[src/rtl/keypad_code_lock_if.sv]
// Keypad-side bundle for the code lock: digit/command strobes in, status and pulses out.
interface keypad_code_lock_if #(
  parameter int unsigned DIGIT_W   = 4,
  parameter int unsigned CODE_LEN  = 4,
  parameter int unsigned MAX_TRIES = 3
);
  localparam int unsigned CNT_W = $clog2(CODE_LEN + 1);
  localparam int unsigned TRY_W = $clog2(MAX_TRIES + 1);

  logic               digit_valid;
  logic [DIGIT_W-1:0] digit;
  logic               clear_key;
  logic               set_mode;
  logic               lock_cmd;
  logic               unlocked;
  logic               lockout;
  logic               ok_pulse;
  logic               fail_pulse;
  logic [CNT_W-1:0]   entry_count;
  logic [TRY_W-1:0]   tries_left;

  // Keypad scanner / top-level side.
  modport master (
    output digit_valid, digit, clear_key, set_mode, lock_cmd,
    input  unlocked, lockout, ok_pulse, fail_pulse, entry_count, tries_left
  );

  // Lock controller side.
  modport slave (
    input  digit_valid, digit, clear_key, set_mode, lock_cmd,
    output unlocked, lockout, ok_pulse, fail_pulse, entry_count, tries_left
  );
endinterface

[src/rtl/keypad_code_lock.sv]
// Code-entry controller: checks a CODE_LEN-digit entry against a stored code, counts failed
// attempts, enforces a timed lockout and allows re-programming the code while open.
module keypad_code_lock #(
  parameter int unsigned CODE_LEN       = 4,
  parameter int unsigned DIGIT_W        = 4,
  parameter int unsigned MAX_TRIES      = 3,
  parameter int unsigned LOCKOUT_CYCLES = 36_000_000,
  parameter int unsigned IDLE_CYCLES    = 60_000_000,
  parameter logic [CODE_LEN*DIGIT_W-1:0] DEFAULT_CODE = 16'h1234
) (
  input logic                hwclk,
  input logic                reset,
  keypad_code_lock_if.slave  bus
);

  localparam int unsigned CODE_W = CODE_LEN * DIGIT_W;
  localparam int unsigned CNT_W  = $clog2(CODE_LEN + 1);
  localparam int unsigned TRY_W  = $clog2(MAX_TRIES + 1);
  localparam int unsigned TMR_W  = 32;

  typedef enum logic [1:0] {
    S_LOCKED,
    S_OPEN,
    S_NEWCODE,
    S_LOCKOUT
  } state_t;

  state_t              state_q, state_d;
  logic [CODE_W-1:0]   code_q, code_d;
  logic [CODE_W-1:0]   shadow_q, shadow_d;
  logic [CNT_W-1:0]    entry_q, entry_d;
  logic                mismatch_q, mismatch_d;
  logic [TRY_W-1:0]    tries_q, tries_d;
  logic [TMR_W-1:0]    lock_cnt_q, lock_cnt_d;
  logic [TMR_W-1:0]    idle_q, idle_d;
  logic                ok_q, ok_d;
  logic                fail_q, fail_d;
  logic                unlocked_q, unlocked_d;
  logic                lockout_q, lockout_d;

  logic [DIGIT_W-1:0]  exp_digit_c;
  logic                digit_bad_c;
  logic                last_digit_c;
  logic                partial_c;
  logic                idle_expired_c;
  logic [CODE_W-1:0]   shadow_next_c;

  // Stored-code digit selected by the current entry position (digit 0 in the MS bits).
  always_comb begin
    exp_digit_c = '0;
    for (int unsigned i = 0; i < CODE_LEN; i++) begin
      if (32'(entry_q) == i) begin
        exp_digit_c = code_q[(CODE_LEN-1-i)*DIGIT_W +: DIGIT_W];
      end
    end
  end

  assign digit_bad_c    = (bus.digit != exp_digit_c);
  assign last_digit_c   = (32'(entry_q) == (CODE_LEN - 1));
  assign partial_c      = (entry_q != '0);
  assign idle_expired_c = (idle_q >= TMR_W'(IDLE_CYCLES - 1));
  assign shadow_next_c  = (shadow_q << DIGIT_W) | CODE_W'(bus.digit);

  // State register and all registered outputs; reset restores the default code.
  always_ff @(posedge hwclk) begin
    if (reset) begin
      state_q    <= S_LOCKED;
      code_q     <= DEFAULT_CODE;
      shadow_q   <= '0;
      entry_q    <= '0;
      mismatch_q <= 1'b0;
      tries_q    <= TRY_W'(MAX_TRIES);
      lock_cnt_q <= '0;
      idle_q     <= '0;
      ok_q       <= 1'b0;
      fail_q     <= 1'b0;
      unlocked_q <= 1'b0;
      lockout_q  <= 1'b0;
    end else begin
      state_q    <= state_d;
      code_q     <= code_d;
      shadow_q   <= shadow_d;
      entry_q    <= entry_d;
      mismatch_q <= mismatch_d;
      tries_q    <= tries_d;
      lock_cnt_q <= lock_cnt_d;
      idle_q     <= idle_d;
      ok_q       <= ok_d;
      fail_q     <= fail_d;
      unlocked_q <= unlocked_d;
      lockout_q  <= lockout_d;
    end
  end

  // Next-state, counters and pulse generation; outputs decoded from the next state.
  always_comb begin
    state_d    = state_q;
    code_d     = code_q;
    shadow_d   = shadow_q;
    entry_d    = entry_q;
    mismatch_d = mismatch_q;
    tries_d    = tries_q;
    lock_cnt_d = lock_cnt_q;
    idle_d     = '0;
    ok_d       = 1'b0;
    fail_d     = 1'b0;

    unique case (state_q)
      S_LOCKED: begin
        if (bus.clear_key) begin
          entry_d    = '0;
          mismatch_d = 1'b0;
        end else if (bus.digit_valid) begin
          if (last_digit_c) begin
            entry_d    = '0;
            mismatch_d = 1'b0;
            if (mismatch_q || digit_bad_c) begin
              fail_d  = 1'b1;
              tries_d = (tries_q == '0) ? '0 : tries_q - TRY_W'(1);
              if (tries_q <= TRY_W'(1)) begin
                state_d    = S_LOCKOUT;
                lock_cnt_d = '0;
              end
            end else begin
              ok_d    = 1'b1;
              tries_d = TRY_W'(MAX_TRIES);
              state_d = S_OPEN;
            end
          end else begin
            entry_d    = entry_q + CNT_W'(1);
            mismatch_d = mismatch_q | digit_bad_c;
          end
        end else if (partial_c) begin
          // Abandoned partial entry is dropped without costing a try.
          if (idle_expired_c) begin
            entry_d    = '0;
            mismatch_d = 1'b0;
          end else begin
            idle_d = idle_q + TMR_W'(1);
          end
        end
      end

      S_OPEN: begin
        if (bus.lock_cmd) begin
          state_d = S_LOCKED;
        end else if (bus.set_mode) begin
          state_d    = S_NEWCODE;
          entry_d    = '0;
          mismatch_d = 1'b0;
        end
      end

      S_NEWCODE: begin
        if (bus.lock_cmd) begin
          state_d    = S_LOCKED;
          shadow_d   = '0;
          entry_d    = '0;
          mismatch_d = 1'b0;
        end else if (bus.clear_key) begin
          entry_d = '0;
        end else if (bus.digit_valid) begin
          shadow_d = shadow_next_c;
          if (last_digit_c) begin
            code_d  = shadow_next_c;
            entry_d = '0;
            ok_d    = 1'b1;
            state_d = S_OPEN;
          end else begin
            entry_d = entry_q + CNT_W'(1);
          end
        end else if (partial_c) begin
          if (idle_expired_c) begin
            entry_d = '0;
          end else begin
            idle_d = idle_q + TMR_W'(1);
          end
        end
      end

      S_LOCKOUT: begin
        if (lock_cnt_q >= TMR_W'(LOCKOUT_CYCLES - 1)) begin
          state_d    = S_LOCKED;
          tries_d    = TRY_W'(MAX_TRIES);
          lock_cnt_d = '0;
        end else begin
          lock_cnt_d = lock_cnt_q + TMR_W'(1);
        end
      end

      default: state_d = S_LOCKED;
    endcase

    unlocked_d = (state_d == S_OPEN) || (state_d == S_NEWCODE);
    lockout_d  = (state_d == S_LOCKOUT);
  end

  assign bus.unlocked    = unlocked_q;
  assign bus.lockout     = lockout_q;
  assign bus.ok_pulse    = ok_q;
  assign bus.fail_pulse  = fail_q;
  assign bus.entry_count = entry_q;
  assign bus.tries_left  = tries_q;

endmodule

[src/flat_wrapper.sv]
// flat-port wrapper written by rule: the top's interface ports become plain ports
module keypad_code_lock_flat 
#(
  parameter int unsigned CODE_LEN       = 4,
  parameter int unsigned DIGIT_W        = 4,
  parameter int unsigned MAX_TRIES      = 3,
  parameter int unsigned LOCKOUT_CYCLES = 36_000_000,
  parameter int unsigned IDLE_CYCLES    = 60_000_000,
  parameter logic [CODE_LEN*DIGIT_W-1:0] DEFAULT_CODE = 16'h1234
)
  (hwclk, reset, bus_digit_valid, bus_digit, bus_clear_key, bus_set_mode, bus_lock_cmd, bus_unlocked, bus_lockout, bus_ok_pulse, bus_fail_pulse, bus_entry_count, bus_tries_left);
  keypad_code_lock_if #(.DIGIT_W(DIGIT_W), .CODE_LEN(CODE_LEN), .MAX_TRIES(MAX_TRIES)) bus_i ();
  input logic hwclk;
  input logic reset;
  input wire logic [$bits(bus_i.digit_valid)-1:0] bus_digit_valid;
  input wire logic [$bits(bus_i.digit)-1:0] bus_digit;
  input wire logic [$bits(bus_i.clear_key)-1:0] bus_clear_key;
  input wire logic [$bits(bus_i.set_mode)-1:0] bus_set_mode;
  input wire logic [$bits(bus_i.lock_cmd)-1:0] bus_lock_cmd;
  output wire logic [$bits(bus_i.unlocked)-1:0] bus_unlocked;
  output wire logic [$bits(bus_i.lockout)-1:0] bus_lockout;
  output wire logic [$bits(bus_i.ok_pulse)-1:0] bus_ok_pulse;
  output wire logic [$bits(bus_i.fail_pulse)-1:0] bus_fail_pulse;
  output wire logic [$bits(bus_i.entry_count)-1:0] bus_entry_count;
  output wire logic [$bits(bus_i.tries_left)-1:0] bus_tries_left;
  assign bus_i.digit_valid = bus_digit_valid;
  assign bus_i.digit = bus_digit;
  assign bus_i.clear_key = bus_clear_key;
  assign bus_i.set_mode = bus_set_mode;
  assign bus_i.lock_cmd = bus_lock_cmd;
  assign bus_unlocked = bus_i.unlocked;
  assign bus_lockout = bus_i.lockout;
  assign bus_ok_pulse = bus_i.ok_pulse;
  assign bus_fail_pulse = bus_i.fail_pulse;
  assign bus_entry_count = bus_i.entry_count;
  assign bus_tries_left = bus_i.tries_left;
  keypad_code_lock #(.CODE_LEN(CODE_LEN), .DIGIT_W(DIGIT_W), .MAX_TRIES(MAX_TRIES), .LOCKOUT_CYCLES(LOCKOUT_CYCLES), .IDLE_CYCLES(IDLE_CYCLES), .DEFAULT_CODE(DEFAULT_CODE)) u_core (.hwclk(hwclk), .reset(reset), .bus(bus_i));
endmodule
[config.mk]
export PLATFORM = asap7
export DESIGN_NAME = keypad_code_lock_flat
export DESIGN_NICKNAME = d
export VERILOG_FILES = /design/src/rtl/keypad_code_lock_if.sv /design/src/rtl/keypad_code_lock.sv /design/src/flat_wrapper.sv
export SDC_FILE = /design/constraint.sdc
export NUM_CORES = 1
export LEC_CHECK = 0
export ABC_AREA = 0
export ABC_CLOCK_PERIOD_IN_PS = 581
export BUFFER_PORTS_ARGS = -buffer_cell BUFx2_ASAP7_75t_R
export CAP_MARGIN = 20
export CORE_MARGIN = 1.2
export CORE_UTILIZATION = 35
export CORNER = BC
export CTS_BUF_LIST = BUFx4_ASAP7_75t_R BUFx8_ASAP7_75t_R
export DETAILED_ROUTE_END_ITERATION = 6
export HOLD_SLACK_MARGIN = 3.0
export SLEW_MARGIN = 0
export SYNTH_ARGS = -nofsm -noshare
export SYNTH_HDL_FRONTEND = slang
export SYNTH_SLANG_ARGS = --single-unit
[constraint.sdc]
# times in ps, capacitances in fF
create_clock -name hwclk -period 581 [get_ports hwclk]
set_input_delay 29.05 -clock hwclk [delete_from_list [all_inputs] [get_ports hwclk]]
set_output_delay 29.05 -clock hwclk [all_outputs]
set_load 1 [all_outputs]
==> flow_metrics.py, run 1 <==
metrics = {
    "outcome": {
        "outcome": "finished, final reports clean",
    },
    "layout": {
        "layout.nets": 534,
        "diodes": 0,
        "layout-drive-gt1-share": 0.2628,
        "post-route-util": 0.3819,
        "register_area_um2": 26.83,
        "multiInputGateArea_um2": 36.20,
        "area_growth_pct": 6.337,
        "fillers": 856,
    },
    "route": {
        "wl_mm": 1.112,
        "dr_total_vias": 4365,
        "drc": 0,
        "drt_iter0_drc": 85,
        "first_pass_iters": 4,
        "vias_per_cell": 6.940,
        "ant_nets": 0,
        "wl_per_cell_um": 1.768,
    },
    "die": {
        "coreArea_um2": 185.2,
        "ioPinCount": 19,
        "dieHeight_um": 16.18,
        "fp.dieArea_um2": 261.9,
        "die_x_um": 16.18,
        "initial_core_util": 0.3591,
        "core.rowCount": 50,
    },
    "synthesis": {
        "ys_types": 30,
        "yosysSeqAreaShare": 0.4034,
        "yosysMostFrequentCell": "DFFHQNx1",
        "ys_seq_elements": 92,
        "yosysWarnings": 1,
        "ys.flop_type": "DFFHQNx1",
        "synth_common_cells": "92 x DFFHQNx1, 59 x NAND2x1, 42 x AND2x2, 42 x AND3x1, 40 x OR3x1",
        "synth_nets": 528,
        "postSynthCellCount": 518,
        "netlist_area_um2": 66.50,
        "post-synth-top-area-cell": "DFFHQNx1",
        "synthTopCellsByArea": "DFFHQNx1 40%, NAND2x1 7.8%, AND2x2 5.5%",
        "synth_top_area_frac": 0.4034,
        "syn_avg_cell_area_um2": 0.1284,
        "async_flop_share": 0,
    },
    "min_path": {
        "holdCritPathClass": "input pin to register",
    },
    "critical_path": {
        "setup.worst_path.start_class": "register",
        "critPathRequiredTime_ps": 620,
        "crit_slowest_cell": "AND4x1",
        "critPathKind": "register to register",
        "crit_path_max_incr_delay_ps": 70,
        "path_cells": "INVx1 > AND2x2 > AO221x1 > AND4x1 > AND4x1 > OA21x2 > INVx1 > AOI21x1",
        "critPathCaptureType": "register",
        "cp.arrival_ps": 398,
        "crit_fanout": 24,
    },
    "timing": {
        "worst_pin_slew_ps": 156.5,
        "hold_viol": 0,
        "fin_crit_sh": 0.6171,
        "fmax_mhz": 2789,
        "slew_viol_final": 0,
        "rsz0062_at_grt": "no",
        "slew_headroom": 0.5111,
        "worst_slack_ps": 222.4,
        "setup_viol": 0,
        "fin_tns_setup_ps": 0,
        "min_period_ps": 358.6,
        "skew_ps": 3.954,
    },
    "clock_tree": {
        "cts-resized-gates": 0,
        "cts.root.buffer_cell": "BUFx4",
        "worstSkewPairLatency_ps": 50,
        "path_clk_slew_ps": 22,
        "cts_buffers": 9,
        "clkSinkCount": 92,
        "cts_tree": "built",
        "h-tree-depth": 3,
        "clockBufferDepth": 2,
    },
    "power_and_ir_drop": {
        "p_per_area_mw_per_mm2": 5679,
        "power.leakage_nw": 44.36,
        "power.total_uw": 401.6,
        "ir_drop_uv": 1352,
    },
    "global_routing": {
        "grt_pass1_vias": 4166,
        "grt_pass1_wl_mm": 1.877,
        "globalRouteTotalUtil": 0.05388,
        "grt-ovfl-total": 0,
        "grt_max_degree": 31,
    },
    "placed_design": {
        "portBuffers": 18,
        "hpwl_um": 793.1,
        "place_congestion": 0.5451,
        "dp_slack_ps": 223.1,
    },
    "flow_run": {
        "drv_cap": 0,
    },
}
-- worst max-delay path, delay by kind of cell, from the launching register on --
kind	cells	cell delay (ps)
DFF	1	64
and+or+nand+nor	3	118
AOI/OAI and AO/OA	3	97
buffers and inverters	2	63
-- per-stage QoR --
| step | instance area (µm²) | hold slack, ps | instances |
|---|---|---|---|
| after floorplan | 66.50 | 26.89 | 518 |
| after global placement | 68.96 | 37.38 | 612 |
| after detailed placement | 68.96 | 38.85 | 612 |
| after CTS | 70.71 | 3.323 | 629 |
| after global routing | 70.71 | 3.391 | 629 |
| final | 70.71 | 5.176 | 629 |
-- cell usage in the layout (no fill, tap or decap), types with 15 or more instances in the layout --
cell	count
OR3x1	40
OA211x2	15
INVx1	39
OR2x2	15
BUFx2	19
OA21x2	16
NAND2x1	59
AND3x1	42
NOR2x1	19
AND2x2	42
AO21x1	23
OR4x1	15
DFFHQNx1	92
-- cell families (layout without fill, tap and decap cells) --
logic type | after synthesis | in the layout | share of synthesized area
AO/OA/AOI/OAI | 95 | 95 | 0.1609
AND/OR/NAND/NOR | 254 | 254 | 0.3497
buffers and inverters | 63 | 74 | 0.05218
flip-flops | 92 | 92 | 0.4034
XOR/XNOR | 14 | 14 | 0.03376
-- worst paths after layout --
path                        startpoint               endpoint  slack, ps  depth (start not counted)
min reg2reg       u_core.lock_cnt_q[5]   u_core.lock_cnt_q[5]         39                          1
min                       bus_lock_cmd    u_core.bus.unlocked          5                          3
max          u_core.bus.entry_count[1]  u_core.lock_cnt_q[25]        222                          8
max reg2reg  u_core.bus.entry_count[1]  u_core.lock_cnt_q[25]        222                          8
-- layout make-up --
type | instances | area share
Multi-Input combinational cell | 363 | 0.5120
Tap cell | 100 | 0.04124
Inverter | 39 | 0.02412
Timing Repair Buffer | 19 | 0.01959
Sequential cell | 92 | 0.3794
Clock inverter | 6 | 0.008247
Clock buffer | 10 | 0.01546
-- where the power goes --
part | switching [mW] | internal, mW
registers | 0.000928 | 0.237
logic | 0.0111 | 0.00907
clock network | 0.0905 | 0.0528
total | 0.103 | 0.299
-- timing repair --
item	4_1_cts	5_1_grt
hold endpoints to repair	2	0
hold buffers	1	0
setup buffers	0	0
-- layer usage --
layer	up-vias	track usage	routed length, µm
M7	-	0	0
M6	0	0	0
M5	0	0.01594	28
M4	22	0.01906	68
M3	158	0.1075	544
M2	2385	0.1198	470
M1	1800	-	-
-- registers in the layout, summed over array words and instances, names as in the netlist --
name	cells
u_core.shadow_q	12
u_core.code_q	16
u_core.mismatch_q	1
u_core.bus.fail_pulse	1
u_core.bus.lockout	1
u_core.state_q	2
u_core.idle_q	26
u_core.bus.entry_count	3
u_core.bus.tries_left	2
u_core.lock_cnt_q	26
u_core.bus.unlocked	1
u_core.bus.ok_pulse	1
(Power assumes the default switching activity.)
==> inputs of run 2 (changes only) <==
--- a/config.mk
+++ b/config.mk
@@ -5,8 +5,8 @@
 export SDC_FILE = /design/constraint.sdc
 export NUM_CORES = 1
 export LEC_CHECK = 0
-export ABC_AREA = 0
-export ABC_CLOCK_PERIOD_IN_PS = 581
+export ABC_AREA = 1
+export ABC_CLOCK_PERIOD_IN_PS = 328
 export BUFFER_PORTS_ARGS = -buffer_cell BUFx2_ASAP7_75t_R
 export CAP_MARGIN = 20
 export CORE_MARGIN = 1.2
==> constraint.sdc (replaced) <==
# times in ps, capacitances in fF
create_clock -name hwclk -period 328 [get_ports hwclk]
set_input_delay 16.4 -clock hwclk [delete_from_list [all_inputs] [get_ports hwclk]]
set_output_delay 16.4 -clock hwclk [all_outputs]
set_load 1 [all_outputs]
==> run 2 against run 1 <==
Net effect:
- power is 77% higher
- global-route usage is 0.15 points higher
- synthesized cell count is 25% higher
- wire length is 18% higher
- clock power is 73% higher
- clock-buffer cell count is 1 higher
- worst hold slack better by 1.3 ps
- first-iteration DRC count is 14% lower
- highest routed layer unchanged
- core utilization is 0.42 points lower
- largest cell class unchanged
==> flow_metrics.py, run 2 <==
metrics = {
    "outcome": {
        "outcome": "finished, final reports clean",
    },
    "layout": {
        "multiInputGateArea_um2": 43.99,
        "register_area_um2": 26.83,
        "diodes": 0,
        "layout_common_cells": "109 x INVx1, 92 x DFFHQNx1, 62 x NAND2x1, 53 x OAI21x1, 44 x AOI21x1",
        "top_regs": "u_core.idle_q x26, u_core.lock_cnt_q x26, u_core.code_q x16",
        "layout_commonest_cell": "INVx1",
        "area_growth_pct": 6.041,
        "layout-drive-gt1-share": 0.2368,
        "layout.nets": 685,
        "final_area_um2": 84.20,
        "fillers": 1075,
    },
    "synthesis": {
        "yosysMostFrequentCell": "INVx1",
        "syn_avg_cell_area_um2": 0.1229,
        "synth_common_cells": "109 x INVx1, 92 x DFFHQNx1, 62 x NAND2x1, 53 x OAI21x1, 44 x AOI21x1",
        "yosysWarnings": 1,
        "post-synth-top-area-cell": "DFFHQNx1",
        "ys_seq_elements": 92,
        "synth_nets": 656,
        "netlist_area_um2": 79.40,
        "ys.flop_type": "DFFHQNx1",
        "async_flop_share": 0,
        "synthTopCellsByArea": "DFFHQNx1 34%, OAI21x1 7.8%, NAND2x1 6.8%",
        "yosysSeqAreaShare": 0.3379,
        "postSynthCellCount": 646,
        "synth_top_area_frac": 0.3379,
        "ys_types": 35,
    },
    "power_and_ir_drop": {
        "ir_drop_uv": 2508,
        "power.leakage_nw": 53.46,
        "p_per_area_mw_per_mm2": 8431,
        "power.total_uw": 709.9,
    },
    "route": {
        "vias_per_cell": 6.425,
        "drt_iter0_drc": 73,
        "wl_per_cell_um": 1.661,
        "m3_length_um": 680,
        "wl_m2_um": 549,
        "wl_mm": 1.312,
        "first_pass_iters": 4,
        "drc": 0,
        "route.m4.wl_um": 57,
        "ant_nets": 0,
        "dr_total_vias": 5076,
    },
    "clock_tree": {
        "cts-resized-gates": 0,
        "clkSinkCount": 92,
        "worstSkewPairLatency_ps": 51,
        "cts_hold_buffers": 9,
        "path_clk_slew_ps": 22,
        "cts_setup_buffers": 0,
        "clockBufferDepth": 2,
        "cts.root.buffer_cell": "BUFx4",
        "cts_tree": "built",
        "h-tree-depth": 3,
        "cts_buffers": 9,
    },
    "critical_path": {
        "critPathCaptureType": "register",
        "crit_slowest_cell": "DFFHQNx1",
        "critPathRequiredTime_ps": 374,
        "crit_path_max_incr_delay_ps": 72,
        "worstReg2RegStart": "u_core.bus.entry_count[1]",
        "path_cells": "NOR2x2 > NAND2x2 > NOR2x1 > NOR2x1 > INVx2 > OAI21x1 > AOI21x1 > NAND3x2 > NOR2x2 > BUFx6f > OAI21x1 > AOI21x1",
        "worstRegToRegCells": 12,
        "path_buf_inv": 2,
        "r2r_slack_ps": 38,
        "cp.arrival_ps": 336,
        "crit_fanout": 12,
        "critPathKind": "register to register",
        "setup.worst_path.start_class": "register",
        "crit_family": "simple AND/OR/NAND/NOR gates",
        "r2r_end": "u_core.lock_cnt_q[23]",
    },
    "die": {
        "dieHeight_um": 17.46,
        "coreArea_um2": 222.9,
        "die_x_um": 17.46,
        "ioPinCount": 19,
        "initial_core_util": 0.3562,
        "core.rowCount": 55,
        "fp.dieArea_um2": 304.9,
    },
    "min_path": {
        "holdCritPathClass": "input pin to register",
        "hold_depth": 5,
        "min_from": "reset",
        "whs_endpoint": "u_core.bus.entry_count[0]",
    },
    "global_routing": {
        "grt_pass1_vias": 5008,
        "globalRouteTotalUtil": 0.05533,
        "grt_pass1_wl_mm": 2.241,
        "grt_max_degree": 37,
        "grt-ovfl-total": 0,
    },
    "flow_run": {
        "drv_cap": 0,
    },
    "placed_design": {
        "hpwl_um": 967.4,
        "place_congestion": 0.5307,
        "placed_cell_area_um2": 81.76,
        "portBuffers": 18,
    },
    "timing": {
        "skew_ps": 4.378,
        "slew_viol_final": 0,
        "fin_crit_sh": 0.8833,
        "setup_viol": 0,
        "hold_viol": 0,
        "fmax_mhz": 3452,
        "worst_pin_slew_ps": 128.8,
        "rsz0062_at_grt": "no",
        "min_period_ps": 289.7,
        "holdWs_ps": 6.526,
        "slew_headroom": 0.5976,
        "fin_tns_setup_ps": 0,
    },
}
==> run 2: area by class of cell <==
cell class                      instances  area share
Clock inverter                          5    0.007792
Clock buffer                           11     0.01333
Tap cell                              110     0.03810
Inverter                              115     0.06147
Multi-Input combinational cell        417      0.5224
Timing Repair Buffer                   40     0.03827
Sequential cell                        92      0.3186
==> run 2: power breakdown <==
part / internal (mW) / switching, mW
combinational: 0.0145 / 0.0273
clock: 0.0907 / 0.156
sequential: 0.420 / 0.00121
==> run 2: kinds of logic after synthesis <==
group / after synthesis / share of synthesized area
AOI/OAI and AO/OA: 171 / 0.2345
xor gates and xnor gates: 22 / 0.04462
buffers and inverters: 137 / 0.1082
DFF: 92 / 0.3379
and+or+nand+nor: 224 / 0.2749
==> run 2: stage by stage <==
stage,setup slack [ps],utilization,instances
floorplan,74.81,-,646
global placement,43.17,0.3668,765
detailed placement,38.46,0.3668,765
CTS,40.36,0.3777,790
global route,27.87,0.3777,790
finish,38.29,0.3777,790
==> run 2: worst max-delay path by stage <==
stage	startpoint	end	cells after the start
final	u_core.bus.entry_count[1]	u_core.lock_cnt_q[23]	12
after global routing	u_core.bus.entry_count[1]	u_core.lock_cnt_q[23]	12
after CTS	u_core.bus.entry_count[1]	u_core.lock_cnt_q[23]	12
after detailed placement	u_core.bus.entry_count[1]	u_core.lock_cnt_q[23]	12
after global placement	u_core.bus.entry_count[1]	u_core.lock_cnt_q[23]	12
after floorplan	u_core.bus.entry_count[0]	u_core.lock_cnt_q[16]	11
==> run 2: worst min-delay path, cell delays in order <==
cell	delay (ps)
BUFx2	10
BUFx2	15
AO21x1	11
AO21x1	10
AOI21x1	5
==> run 2: layer usage <==
layer / track usage / share of wire / vias up
M1: - / - / 2156
M2: 0.1193 / 0.42 / 2771
M3: 0.1190 / 0.52 / 125
M4: 0.01528 / 0.043 / 24
M5: 0.01371 / 0.018 / 0
M6: 0 / 0 / 0
M7: 0 / 0 / -
==> inputs of run 3 (changes only) <==
--- a/config.mk
+++ b/config.mk
@@ -12,7 +12,7 @@
 export CORE_MARGIN = 1.2
 export CORE_UTILIZATION = 35
 export CORNER = BC
-export CTS_BUF_LIST = BUFx4_ASAP7_75t_R BUFx8_ASAP7_75t_R
+export CTS_BUF_LIST = BUFx2_ASAP7_75t_R BUFx4_ASAP7_75t_R BUFx8_ASAP7_75t_R
 export DETAILED_ROUTE_END_ITERATION = 6
 export HOLD_SLACK_MARGIN = 3.0
 export SLEW_MARGIN = 0
==> run 3 against run 2 <==
Net effect:
- highest routed layer unchanged
- setup slack improved by 0.53 ps
- worst hold slack gained 0.086 ps
- largest cell class unchanged
- fmax rose by 0.18%
- sequential share of layout area barely moved
- critical path type unchanged
- largest power group unchanged
- power decreased by 0.98%
- clock power shrank 3%
- die area unchanged
- final cell count unchanged
- clock-buffer cell count unchanged
==> flow_metrics.py, run 3 (synthesis gave the netlist of run 2 again) <==
metrics = {
    "outcome": {
        "outcome": "finished, final reports clean",
    },
    "global_routing": {
        "grt-ovfl-total": 0,
        "grt_max_degree": 37,
        "grt_pass1_vias": 5012,
        "globalRouteTotalUtil": 0.05513,
        "grt_pass1_wl_mm": 2.240,
    },
    "power_and_ir_drop": {
        "comb_power_share": 0.060,
        "switching_share": 0.2618,
        "p_switching_uw": 184.0,
        "p_seq_frac": 0.600,
        "ir_drop_uv": 2345,
        "p_per_area_mw_per_mm2": 8354,
        "power.leakage_nw": 53.39,
        "internal_power_uw": 518.8,
        "clkPwrFrac": 0.341,
    },
    "route": {
        "m3_length_um": 679,
        "wl_per_cell_um": 1.659,
        "dr_total_vias": 5075,
        "wl_mm": 1.311,
        "ant_nets": 0,
        "first_pass_iters": 4,
        "wl_m2_um": 553,
        "drt_iter0_drc": 68,
        "vias_per_cell": 6.424,
        "drc": 0,
        "route.m4.wl_um": 56,
    },
    "timing": {
        "rsz0062_at_grt": "no",
        "skew_ps": 3.815,
        "fin_tns_setup_ps": 0,
        "setup_viol": 0,
        "fmax_mhz": 3458,
        "fin_crit_sh": 0.8817,
        "slew_headroom": 0.5992,
        "worst_pin_slew_ps": 128.3,
        "hold_viol": 0,
        "slew_viol_final": 0,
        "min_period_ps": 289.2,
    },
    "layout": {
        "layout_commonest_cell": "INVx1",
        "layout-drive-gt1-share": 0.2368,
        "layout_common_cells": "109 x INVx1, 92 x DFFHQNx1, 62 x NAND2x1, 53 x OAI21x1, 44 x AOI21x1",
        "diodes": 0,
        "layout.nets": 685,
        "area_growth_pct": 5.967,
        "top_regs": "u_core.idle_q x26, u_core.lock_cnt_q x26, u_core.code_q x16",
        "post-route-util": 0.3774,
        "final_area_um2": 84.14,
    },
    "placed_design": {
        "portBuffers": 18,
        "placed_cell_area_um2": 81.76,
        "place_congestion": 0.5307,
        "hpwl_um": 967.4,
    },
    "clock_tree": {
        "clockBufferDepth": 2,
        "clkSinkCount": 92,
        "cts.root.buffer_cell": "BUFx4",
        "h-tree-depth": 3,
        "cts_tree": "built",
        "cts_buffers": 9,
        "worstSkewPairLatency_ps": 50,
        "path_clk_slew_ps": 22,
    },
    "die": {
        "initial_core_util": 0.3562,
        "die_x_um": 17.46,
        "dieHeight_um": 17.46,
        "coreArea_um2": 222.9,
        "fp.dieArea_um2": 304.9,
        "core.rowCount": 55,
        "ioPinCount": 19,
    },
    "critical_path": {
        "critPathCaptureType": "register",
        "critPathRequiredTime_ps": 374,
        "crit_fanout": 12,
        "setup.worst_path.start_class": "register",
        "cp.arrival_ps": 335,
        "critPathKind": "register to register",
    },
    "min_path": {
        "holdCritPathClass": "input pin to register",
    },
    "flow_run": {
        "drv_cap": 0,
    },
}
-- run 3: worst max-delay path, stage by stage, from the launching register on --
cell      delay, ps
DFFHQNx1         72
NOR2x2           28
NAND2x2          19
NOR2x1           12
NOR2x1           15
INVx2             7
OAI21x1          10
AOI21x1          11
NAND3x2          26
NOR2x2           28
BUFx6f           25
OAI21x1          13
AOI21x1          11
-- run 3: path summary, 6_finish.rpt --
kind / startpoint / endpoint / slack, ps / cells past startpoint
setup / recovery: u_core.bus.entry_count[1] / u_core.lock_cnt_q[23] / 39 / 12
hold / removal: reset / u_core.bus.entry_count[0] / 7 / 5
setup reg to reg: u_core.bus.entry_count[1] / u_core.lock_cnt_q[23] / 39 / 12
hold reg to reg: u_core.idle_q[25] / u_core.idle_q[25] / 37 / 1
-- run 3: area by class of cell --
class,instances,area [µm²]
fillers,1076,138.8
clock inverters,5,0.6561
inverters,115,5.176
clock buffers,11,1.064
multi-input cells,417,43.99
flip-flops and latches,92,26.83
repair buffers,40,3.222
well taps,110,3.208
-- run 3: power groups by stage --
stage                     registers (mW)  logic (mW)  clock network (mW)
after CTS                          0.421      0.0422               0.245
after global placement             0.439      0.0395                   0
after detailed placement           0.439      0.0399                   0
after global routing               0.421      0.0441               0.256
after floorplan                    0.439      0.0361                   0
final                              0.421      0.0418               0.240
-- run 3: layer usage --
layer / share of wire / global-route usage / vias to the layer above
M1: - / - / 2156
M2: 0.42 / 0.1191 / 2774
M3: 0.52 / 0.1191 / 116
M4: 0.043 / 0.01682 / 29
M5: 0.015 / 0.01091 / 0
M6: 0 / 0 / 0
M7: 0 / 0 / -
-- run 3: metrics by stage --
step	cells	hold WS, ps	worst slack [ps]	total power [mW]
2_1_floorplan	646	29.14	74.81	0.4747
3_5_place_dp	765	36.77	38.46	0.4789
5_1_grt	790	4.816	28.63	0.7220
6_report	790	6.611	38.82	0.7029
4_1_cts	790	4.824	40.28	0.7086
3_3_place_gp	765	36.44	43.17	0.4785
-- run 3: timing repair --
action | in CTS | in global routing
setup buffers | 0 | 0
hold buffers | 9 | 0
resized for setup | 0 | 0
hold endpoints to repair | 11 | 0
